<file path="src/rtl/updown_timer.sv">
// HH:MM:SS up/down timer with tick prescaler, count-down expiry, clamped preset load
// and edge-detected start/stop. Optional lap capture is enabled by defining LAP_EN.
module updown_timer #(
    parameter int TICK_DIV = 50_000_000,
    parameter int HOUR_MAX = 23
) (
    input  logic        clk,
    input  logic        rst_n,
    input  logic        en_i,
    input  logic        start_stop_i,
    input  logic        clr_i,
    input  logic        load_i,
    input  logic [23:0] load_time_i,
    input  logic        mode_i,
    input  logic        lap_i,
    output logic [23:0] time_bus_o,
    output logic [23:0] lap_bus_o,
    output logic        running_o,
    output logic        done_o,
    output logic        wrap_o
);

    // state   | meaning
    // ST_STOP | time held, prescaler held at 0
    // ST_RUN  | prescaler counting, time steps on each terminal count
    typedef enum logic {
        ST_STOP = 1'b0,
        ST_RUN  = 1'b1
    } state_e;

    localparam int            PW       = (TICK_DIV > 1) ? $clog2(TICK_DIV) : 1;
    localparam logic [PW-1:0] PRE_LAST = PW'(TICK_DIV - 1);
    localparam logic [4:0]    HH_MAX   = 5'(HOUR_MAX);

    state_e        state_q, state_d;
    logic [PW-1:0] pre_q, pre_d;
    logic [4:0]    hh_q, hh_d;
    logic [5:0]    mm_q, mm_d;
    logic [5:0]    ss_q, ss_d;
    logic          done_q, done_d;
    logic          wrap_q, wrap_d;
    logic          start_q;

    logic          running;
    logic          start_edge;
    logic          tick;
    logic          time_zero;
    logic          start_ignored;

    logic [4:0]    hh_up, hh_dn, ld_hh;
    logic [5:0]    mm_up, mm_dn, ld_mm;
    logic [5:0]    ss_up, ss_dn, ld_ss;
    logic          up_wrap;
    logic          dn_zero;

    logic          unused_ld_bits;

    assign running       = (state_q == ST_RUN);
    assign start_edge    = start_stop_i & ~start_q & en_i;
    assign tick          = running & (pre_q == PRE_LAST);
    assign time_zero     = (hh_q == 5'd0) && (mm_q == 6'd0) && (ss_q == 6'd0);
    assign start_ignored = mode_i & time_zero & ~running;

    assign unused_ld_bits = ^{load_time_i[23:21], load_time_i[15:14], load_time_i[7:6]};

    // Preset fields are clamped independently before being loaded.
    assign ld_ss = (load_time_i[5:0]   > 6'd59) ? 6'd59  : load_time_i[5:0];
    assign ld_mm = (load_time_i[13:8]  > 6'd59) ? 6'd59  : load_time_i[13:8];
    assign ld_hh = (load_time_i[20:16] > HH_MAX) ? HH_MAX : load_time_i[20:16];

    always_comb begin
        ss_up   = ss_q + 6'd1;
        mm_up   = mm_q;
        hh_up   = hh_q;
        up_wrap = 1'b0;
        if (ss_q >= 6'd59) begin
            ss_up = 6'd0;
            mm_up = mm_q + 6'd1;
            if (mm_q >= 6'd59) begin
                mm_up = 6'd0;
                if (hh_q >= HH_MAX) begin
                    hh_up   = 5'd0;
                    up_wrap = 1'b1;
                end else begin
                    hh_up = hh_q + 5'd1;
                end
            end
        end
    end

    // A down step from 00:00:00 (mode flipped while running) stays at zero.
    always_comb begin
        ss_dn = ss_q - 6'd1;
        mm_dn = mm_q;
        hh_dn = hh_q;
        if (ss_q == 6'd0) begin
            ss_dn = 6'd59;
            mm_dn = mm_q - 6'd1;
            if (mm_q == 6'd0) begin
                mm_dn = 6'd59;
                hh_dn = hh_q - 5'd1;
            end
        end
        if (time_zero) begin
            ss_dn = 6'd0;
            mm_dn = 6'd0;
            hh_dn = 5'd0;
        end
        dn_zero = (hh_dn == 5'd0) && (mm_dn == 6'd0) && (ss_dn == 6'd0);
    end

    always_comb begin
        state_d = state_q;
        pre_d   = pre_q;
        hh_d    = hh_q;
        mm_d    = mm_q;
        ss_d    = ss_q;
        done_d  = done_q;
        wrap_d  = 1'b0;
        if (clr_i) begin
            state_d = ST_STOP;
            pre_d   = '0;
            hh_d    = 5'd0;
            mm_d    = 6'd0;
            ss_d    = 6'd0;
            done_d  = 1'b0;
        end else if (load_i && !running) begin
            hh_d   = ld_hh;
            mm_d   = ld_mm;
            ss_d   = ld_ss;
            done_d = 1'b0;
        end else if (start_edge && !start_ignored) begin
            state_d = running ? ST_STOP : ST_RUN;
            pre_d   = '0;
            done_d  = 1'b0;
        end else if (tick) begin
            pre_d = '0;
            if (!mode_i) begin
                hh_d   = hh_up;
                mm_d   = mm_up;
                ss_d   = ss_up;
                wrap_d = up_wrap;
            end else begin
                hh_d = hh_dn;
                mm_d = mm_dn;
                ss_d = ss_dn;
                if (dn_zero) begin
                    done_d  = 1'b1;
                    state_d = ST_STOP;
                end
            end
        end else if (running) begin
            pre_d = pre_q + PW'(1);
        end
    end

    always_ff @(posedge clk or negedge rst_n) begin
        if (!rst_n) begin
            state_q <= ST_STOP;
            pre_q   <= '0;
            hh_q    <= 5'd0;
            mm_q    <= 6'd0;
            ss_q    <= 6'd0;
            done_q  <= 1'b0;
            wrap_q  <= 1'b0;
            start_q <= 1'b0;
        end else begin
            state_q <= state_d;
            pre_q   <= pre_d;
            hh_q    <= hh_d;
            mm_q    <= mm_d;
            ss_q    <= ss_d;
            done_q  <= done_d;
            wrap_q  <= wrap_d;
            start_q <= start_stop_i;
        end
    end

    assign time_bus_o = {3'b000, hh_q, 2'b00, mm_q, 2'b00, ss_q};
    assign running_o  = running;
    assign done_o     = done_q;
    assign wrap_o     = wrap_q;

`ifdef LAP_EN
    logic        lap_q;
    logic        lap_edge;
    logic [23:0] lap_bus_q, lap_bus_d;

    assign lap_edge = lap_i & ~lap_q & en_i;

    // Lap captures the displayed value from before the edge; clear still wins.
    always_comb begin
        lap_bus_d = lap_bus_q;
        if (clr_i) begin
            lap_bus_d = '0;
        end else if (lap_edge) begin
            lap_bus_d = time_bus_o;
        end
    end

    always_ff @(posedge clk or negedge rst_n) begin
        if (!rst_n) begin
            lap_q     <= 1'b0;
            lap_bus_q <= '0;
        end else begin
            lap_q     <= lap_i;
            lap_bus_q <= lap_bus_d;
        end
    end

    assign lap_bus_o = lap_bus_q;
`else
    logic unused_lap;
    assign unused_lap = lap_i;
    assign lap_bus_o  = 24'h000000;
`endif

endmodule

</file>
<file path="config.mk">
export PLATFORM = asap7
export DESIGN_NAME = updown_timer
export DESIGN_NICKNAME = d
export VERILOG_FILES = /design/src/rtl/updown_timer.sv
export SDC_FILE = /design/constraint.sdc
export NUM_CORES = 1
export LEC_CHECK = 0
export BUFFER_PORTS_ARGS = -buffer_cell BUFx2_ASAP7_75t_R
export CAP_MARGIN = 10
export CORE_AREA = 1.2 1.2 10.9 11.1
export CORNER = BC
export CTS_BUF_LIST = BUFx8_ASAP7_75t_R
export DETAILED_ROUTE_END_ITERATION = 7
export DIE_AREA = 0 0 12.1 12.3
export PLACE_DENSITY = 0.83
export SLEW_MARGIN = 20
export SYNTH_ARGS = -nofsm -noshare
export SYNTH_HDL_FRONTEND = slang
export SYNTH_SLANG_ARGS = --single-unit
</file>
<file path="constraint.sdc">
# times in ps, capacitances in fF
create_clock -name clk -period 333 [get_ports clk]
set_input_delay 33.3 -clock clk [delete_from_list [all_inputs] [get_ports clk]]
set_output_delay 33.3 -clock clk [all_outputs]
set_load 2 [all_outputs]
</file>
; ---- Word-level counts from Yosys, hierarchy flattened
; Cells that the tools add are included.
[op_classes]
bitwise_logic = 7
n_addsub = 7
order_cmp = 6
n_mux = 58
n_eq_ne = 3
n_reduce_logical = 30
[op_table]
columns = cell, n
row1 = 26-bit two-way mux, 5
row2 = 6-bit two-way mux, 20
row3 = 5-bit two-way mux, 12
row4 = "26-bit by 1-bit adder with 26-bit output, second input constant", 1
row5 = "26-bit equality test, second input constant", 1
row6 = 6-bit zero test, 4
row7 = 4-bit nonzero test, 6
row8 = 1-bit two-way mux, 21
row9 = "6-bit by 1-bit adder with 6-bit output, second input constant", 2
row10 = "6-bit >= comparator, second input constant", 2
row11 = "6-bit greater-than comparator, second input constant", 2
row12 = 3-bit nonzero test, 4
row13 = "6-bit by 1-bit subtractor with 6-bit output, second input constant", 2
row14 = 5-bit zero test, 2
row15 = 4-bit AND reduction, 2
row16 = 1-bit logical AND, 6
row17 = 3-bit AND reduction, 2
row18 = "5-bit by 1-bit adder with 5-bit output, second input constant", 1
row19 = 1-bit bitwise AND, 5
row20 = "5-bit >= comparator, second input constant", 1
row21 = "5-bit greater-than comparator, second input constant", 1
row22 = "5-bit by 1-bit subtractor with 5-bit output, second input constant", 1
row23 = 2-bit AND reduction, 2
row24 = "3-bit != test, second input constant", 1
row25 = other kinds (3), 5
[word_totals]
wordCells = 119
inputBits = 32
reg_bits = 47
out_inout_bits = 51

; ---- Logic depth before layout (Yosys ltp)
; Gate-level depths: netlist of the first run.
[depth]
depth_word = 13
ltp_mapped = 10
ltp_nobuf = 7

; ---- Worst setup path after synthesis of the first run
; Ideal clock, no wire load.
[synth_timing]
path_kind = flip-flop to flip-flop
startpoint = register pre_q[0]
endpoint = register pre_q[22]
arrival_ps = 263.2
slack_ps = 54.8
stages_incl_launch_ff = 10
setup_ps = 15.0
path_buffers = 2
synth_period_minus_slack_ps = 278.2
required_time_ps = 318.0
path_cell_list = DFFASRHQNx1 -> OR4x1 -> OR4x1 -> AO21x1 -> OR4x1 -> BUFx6f -> OR5x1 -> BUFx6f -> OR3x1 -> AOI21x1
[synth_via]
elab_chain_len = 6
word_cells_on_any_way = 10
classes_between = add/sub: 1 / eq/ne: 1 / mux: 5 / bitwise: 1 / reduce/logical: 2
[synth_rtl]
columns = element, line_no
row1 = start: declaration, 36  ; logic [PW-1:0] pre_q, pre_d;
row2 = start signal: assignment, 169  ; pre_q <= pre_d;
row3 = 26-bit by 1-bit adder with 26-bit output or 26-bit equality test (tied branches), "153, 60"
row4 = 26-bit two-way mux or 1-bit bitwise AND (tied branches), "152, 60"
row5 = 26-bit two-way mux, 136  ; end else if (tick) begin
row6 = 26-bit two-way mux, 132  ; end else if (start_edge && !start_ignored) begin
row7 = 26-bit two-way mux, 127  ; end else if (load_i && !running) begin
row8 = 26-bit two-way mux, 120  ; if (clr_i) begin
; Parallel ways exist; a longest one is shown, timed or not. The select of a mux whose other input is x is not followed.
; A chain may end at the register's enable or synchronous reset.

; ---- Final worst setup path of the first run
; Same ends and word-level chain as after synthesis.

==> impl_metrics.env, run 1 <==
export IMPL_ys_ff_latch=47
export IMPL_maxCapViolCount=0
export IMPL_crit_type="flop to flop"
export IMPL_drt_iter0_markers=181
export IMPL_p_total_mw=0.5618
export IMPL_synth_area_top_cells="DFFASRHQNx1 33%, BUFx2 7.0%, AND3x1 4.4%"
export IMPL_insertion_delay_ps=39
export IMPL_synth_warnings=1
export IMPL_end_kind="flop"
export IMPL_num_nets_final=541
export IMPL_yosysTopAreaCell="DFFASRHQNx1"
export IMPL_grt_pass1_vias=3823
export IMPL_start_util_pct=57.10
export IMPL_status="finished clean"
export IMPL_drc=0
export IMPL_crit_fanout=9
export IMPL_syn_area_um2=53.35
export IMPL_drv_slew=0
export IMPL_clockRootBuffer="BUFx8"
export IMPL_skew_ps=3.538
export IMPL_grt_use_total_pct=8.952
export IMPL_cts_num_sinks=47
export IMPL_port_buffers=43
export IMPL_core_area_um2=93.43
export IMPL_arrival_ps=311
export IMPL_area_delta_synth_final_pct=12.33
export IMPL_num_rows=36
export IMPL_fp_dieH_um=12.30
export IMPL_die_area_um2=148.8
export IMPL_h_tree_depth=2
export IMPL_drt_pass1_iterations=4
export IMPL_grt_overflow=0
export IMPL_max_freq_mhz=3501
export IMPL_ctsHoldBuffers=1
export IMPL_cts_resized=0
export IMPL_ant_nets=0
export IMPL_grt_pass1_wl_um=1783
export IMPL_slew_headroom_pct=52.04
export IMPL_period_share_pct=85.78
export IMPL_synthArstFlopShare_pct=100.0
export IMPL_critPathLaunchType="flop"
export IMPL_min_path_type="primary input to flop"
export IMPL_num_antenna_cells=0
export IMPL_worst_slew_pin_slew_ps=153.5
export IMPL_leakage_nw=29.96
export IMPL_synthCells=426
export IMPL_synth_distinct_cells=39
export IMPL_synthTopCellsByCount="51 x BUFx2, 47 x DFFASRHQNx1, 46 x INVx1"
export IMPL_synth_flop_cell="DFFASRHQNx1"
export IMPL_tns_ps=0
export IMPL_die_w_um=12.10
export IMPL_synth_top_area_share_pct=33.40
export IMPL_synth_most_common_cell="BUFx2"
export IMPL_r2r_setup_slack_ps=47
export IMPL_ios=83
export IMPL_powerDensity_nw_per_um2=9376
export IMPL_seq_area_frac_synth_pct=33.40
export IMPL_wl_um=1105
export IMPL_ir_drop_uv=3300
export IMPL_grt_start_max_net_pins=48
export IMPL_cts_setup_buffers=0
export IMPL_detail_route_vias_per_cell=7.237
export IMPL_clock_path_buffers=2
export IMPL_cts_buffers=5
export IMPL_period_needed_ps=285.7
export IMPL_avgSynthCellArea_um2=0.1252
export IMPL_worstPathRequired_ps=359
export IMPL_finalSetupViolCount=0
export IMPL_num_vias=4212
export IMPL_cts_clk_slew_worst_paths_ps=16
export IMPL_wl_per_cell_um=1.899
export IMPL_cts_tree="done"
export IMPL_hold_violations=0
export IMPL_drive_gt1_share_pct=29.41
export IMPL_hpwlAfterDp_um=846.5
export IMPL_place_congestion=0.5824
export IMPL_rsz0062_at_grt="no"
-- state kept, by name (all words and copies together) (netlist names) --
name and flops:
done_o 1, hh_q 5, mm_q 6, pre_q 26, running_o 1, ss_q 6, start_q 1, wrap_o 1
-- cell families (layout without fill, tap and decap cells) --
family	Yosys count	after routing	synth area share, %
other cells	2	78	0.1640
buf+inv	99	107	11.29
flops	47	47	33.40
simple gates	155	155	27.36
xor+xnor	18	18	5.411
compound gates	105	105	22.38
-- per-stage QoR --
step | utilization (%) | hold WS (ps) | instance area, µm² | setup WS (ps) | instances
finish | 64.14 | 7.726 | 59.92 | 47.34 | 582
global route | 64.14 | 7.226 | 59.92 | 41.22 | 582
CTS | 64.14 | 7.949 | 59.92 | 50.31 | 582
detailed placement | 62.87 | 36.93 | 58.74 | 51.72 | 573
global placement | 62.87 | 36.50 | 58.74 | 53.58 | 573
floorplan | - | 16.40 | 56.67 | 54.76 | 502
-- path summary, 6_finish.rpt --
check	startpoint	to	cells after the start
setup / recovery	pre_q[0]	pre_q[22]	7
hold / removal	start_stop_i	start_q	2
setup reg to reg	pre_q[0]	pre_q[22]	7
hold reg to reg	pre_q[22]	pre_q[22]	1
max in group asynchronous	rst_n	pre_q[17]	1
min in group asynchronous	rst_n	mm_q[1]	1
-- cells in the final DEF (no fill, tap or decap), types with 5 or more instances in the layout --
cell | synthesis | layout
OR4x1 | 7 | 7
AND5x1 | 6 | 6
TIEHIx1 | 1 | 47
AO21x1 | 26 | 26
TIELOx1 | 1 | 31
NAND2x1 | 25 | 25
OA21x2 | 19 | 19
BUFx2 | 51 | 44
OR3x1 | 18 | 18
NOR2x1 | 12 | 12
OAI21x1 | 18 | 18
OR2x2 | 11 | 11
AO32x1 | 10 | 10
OA211x2 | 11 | 11
BUFx3 | 0 | 8
AND2x2 | 18 | 18
AND3x1 | 27 | 27
AND4x1 | 17 | 17
INVx1 | 46 | 47
AOI21x1 | 6 | 6
BUFx8 | 0 | 5
XNOR2x2 | 14 | 14
DFFASRHQNx1 | 47 | 47
-- routing by layer --
| layer | global-route usage, % | routed length, µm | vias to the layer above |
|---|---|---|---|
| M7 | 0 | 0 | - |
| M6 | 0 | 0 | 0 |
| M5 | 2.166 | 37 | 0 |
| M4 | 3.072 | 149 | 34 |
| M3 | 16.93 | 522 | 322 |
| M2 | 21.67 | 396 | 2306 |
| M1 | - | - | 1550 |
-- critical path, cell delays in order (launching register included) --
cell	delay, ps
DFFASRHQNx1	57
OR4x1	37
OR4x1	32
AO21x1	20
OR4x1	30
OR5x1	55
OR3x1	30
AOI21x1	10
-- power breakdown --
part / internal, mW / leakage (nW) / switching, mW
logic: 0.111 / 24.1 / 0.116
clock network: 0.0733 / 0.924 / 0.0777
registers: 0.158 / 4.93 / 0.0251
total: 0.343 / 30.0 / 0.219
-- cell type report --
class                   count  area, µm²
multi-input cells         278      29.42
clock buffers               5     0.8748
flip-flops and latches     47      17.82
inverters                  46      2.012
repair buffers             53      4.053
tie cells                  78      3.412
fillers                   502      33.50
well taps                  72      2.100
clock inverters             3     0.2333
No activity file was read; power rests on OpenSTA's default activity.
==> run 2, diff against run 1 <==
--- a/config.mk
+++ b/config.mk
@@ -10,6 +10,7 @@
 export CORE_AREA = 1.2 1.2 10.9 11.1
 export CORNER = BC
 export CTS_BUF_LIST = BUFx8_ASAP7_75t_R
+export CTS_CLUSTER_SIZE = 12
 export DETAILED_ROUTE_END_ITERATION = 7
 export DIE_AREA = 0 0 12.1 12.3
 export PLACE_DENSITY = 0.83
==> constraint.sdc (replaced) <==
# times in ps, capacitances in fF
create_clock -name clk -period 304 [get_ports clk]
set_input_delay 30.4 -clock clk [delete_from_list [all_inputs] [get_ports clk]]
set_output_delay 30.4 -clock clk [all_outputs]
set_load 2 [all_outputs]
==> run 2 against run 1 <==
Net effect:
- sequential power is 2% higher
- critical path depth stayed put
- first-iteration DRC count is 5.0% higher
- total power is 13% higher
- worst hold slack worse by 3.5 ps
- die area stayed put
- critical path type unchanged
- clock power is 14% higher
- critical endpoint unchanged
- clock skew is 0.73 ps lower
- non-clock buffer count is 12 higher
==> impl_metrics.env, run 2 (synthesis results as in run 1) <==
export IMPL_status="finished clean"
export IMPL_skew_ps=2.808
export IMPL_fin_cells=594
export IMPL_ctsHoldBuffers=1
export IMPL_worstPathRequired_ps=330
export IMPL_rsz0062_at_grt="no"
export IMPL_wl_um=1148
export IMPL_largestRegisters="pre_q: 26 flops, mm_q: 6 flops, ss_q: 6 flops"
export IMPL_hold_violations=0
export IMPL_area_delta_synth_final_pct=14.65
export IMPL_fillCellCount=503
export IMPL_crit_start="pre_q[1]"
export IMPL_grt_use_total_pct=9.244
export IMPL_end_kind="flop"
export IMPL_ant_nets=0
export IMPL_area_sequential_um2=17.82
export IMPL_cts_tree="done"
export IMPL_arrival_ps=307
export IMPL_grt_pass1_wl_um=1847
export IMPL_num_antenna_cells=0
export IMPL_h_tree_depth=2
export IMPL_tns_ps=0
export IMPL_leakage_nw=31.01
export IMPL_drc=0
export IMPL_worst_slew_pin_slew_ps=165.4
export IMPL_grt_overflow=0
export IMPL_cts_resized=0
export IMPL_layout_setup_ws_ps=23.50
export IMPL_num_vias=4320
export IMPL_crit_fanout=9
export IMPL_die_w_um=12.10
export IMPL_start_util_pct=57.10
export IMPL_clock_path_buffers=2
export IMPL_die_area_um2=148.8
export IMPL_max_freq_mhz=3565
export IMPL_slowest_delay_ps=55
export IMPL_wl_per_cell_um=1.933
export IMPL_core_area_um2=93.43
export IMPL_fp_dieH_um=12.30
export IMPL_grt_pass1_vias=4009
export IMPL_min_delay_start="start_stop_i"
export IMPL_maxCapViolCount=0
export IMPL_clockRootBuffer="BUFx8"
export IMPL_num_rows=36
export IMPL_cts_buffers=5
export IMPL_period_needed_ps=280.5
export IMPL_place_congestion=0.5854
export IMPL_pre_cts_ws_ps=26.36
export IMPL_cts_num_sinks=47
export IMPL_port_buffers=43
export IMPL_r2r_setup_slack_ps=24
export IMPL_powerDensity_nw_per_um2=10380
export IMPL_num_nets_final=553
export IMPL_ios=83
export IMPL_whs_ps=4.239
export IMPL_drt_pass1_iterations=4
export IMPL_min_path_type="primary input to flop"
export IMPL_multiInputGateArea_um2=29.42
export IMPL_rr_endpoint="pre_q[22]"
export IMPL_regMostFlops="pre_q"
export IMPL_cts_clk_slew_worst_paths_ps=15
export IMPL_drt_iter0_markers=190
export IMPL_drv_slew=0
export IMPL_detail_route_vias_per_cell=7.273
export IMPL_ir_drop_uv=3494
export IMPL_critPathLaunchType="flop"
export IMPL_critPathCapture="pre_q[22]"
export IMPL_slowest_stage="OR5x1"
export IMPL_layout_common_cells="47 x DFFASRHQNx1, 47 x TIEHIx1, 46 x INVx1"
export IMPL_grt_start_max_net_pins=48
export IMPL_crit_chain="OR4x1 > OR4x1 > AO21x1 > OR4x1 > OR5x1 > OR3x1 > AOI21x1"
export IMPL_cts_setup_buffers=0
export IMPL_final_util_pct=65.46
export IMPL_finalSetupViolCount=0
export IMPL_reg2reg_from="pre_q[1]"
export IMPL_period_share_pct=92.27
export IMPL_insertion_delay_ps=38
export IMPL_crit_top_cell="OR4x1"
export IMPL_slew_headroom_pct=48.30
export IMPL_drive_gt1_share_pct=31.23
export IMPL_reg2reg_depth=7
export IMPL_dpl_cell_count=585
export IMPL_crit_type="flop to flop"
export IMPL_largest_reg_flops=26
export IMPL_hpwlAfterDp_um=882.2
## run 2: cell count changes in the layout (fill, tap and decap cells not counted)
cell | previous run | this run
INVx2 | 0 | 1
BUFx3 | 8 | 21
CKINVDCx5p33 | 0 | 1
INVx4 | 1 | 0
INVx1 | 47 | 46
BUFx6f | 1 | 0
## run 2: cell type report
| cell class | instances | area share (%) |
|---|---|---|
| Multi-Input combinational cell | 278 | 48.10 |
| Tie cell | 78 | 5.578 |
| Tap cell | 72 | 3.433 |
| Clock buffer | 5 | 1.430 |
| Inverter | 46 | 3.290 |
| Timing Repair Buffer | 65 | 8.248 |
| Sequential cell | 47 | 29.13 |
| Clock inverter | 3 | 0.7867 |
## run 2: worst min path at each step
stage	endpoint	slack, ps	cells past startpoint
CTS	start_q	4	2
floorplan	done_o	13	0
detailed placement	start_q	34	1
global placement	start_q	34	1
global route	start_q	4	2
finish	start_q	4	2
## run 2: per-layer routing
| metal | part of all wire (%) | track usage, % | wire, µm | vias to the layer above |
|---|---|---|---|---|
| M1 | - | - | - | 1574 |
| M3 | 48 | 18.64 | 549 | 399 |
| M6 | 0 | 0 | 0 | 0 |
| M2 | 35 | 21.26 | 397 | 2296 |
| M5 | 2.9 | 1.999 | 33 | 0 |
| M4 | 15 | 3.099 | 168 | 51 |
| M7 | 0 | 0 | 0 | - |
## run 2: where the power goes
part	leakage (nW)	total (mW)	switching (mW)	internal, mW
clock network	0.969	0.172	0.0903	0.0818
registers	4.93	0.187	0.0137	0.173
logic	25.1	0.276	0.144	0.132
## run 2: per-stage QoR
step	area [µm²]	power [mW]
6_report	61.16	0.6349
5_1_grt	61.16	0.6533
4_1_cts	61.16	0.6338
3_5_place_dp	59.73	0.4636
3_3_place_gp	59.73	0.4603
2_1_floorplan	56.67	0.4142
## run 2: critical path, delay by kind of cell (launching register included)
family | cells | cell delay, ps
compound gates | 2 | 29
flops | 1 | 53
simple gates | 5 | 184
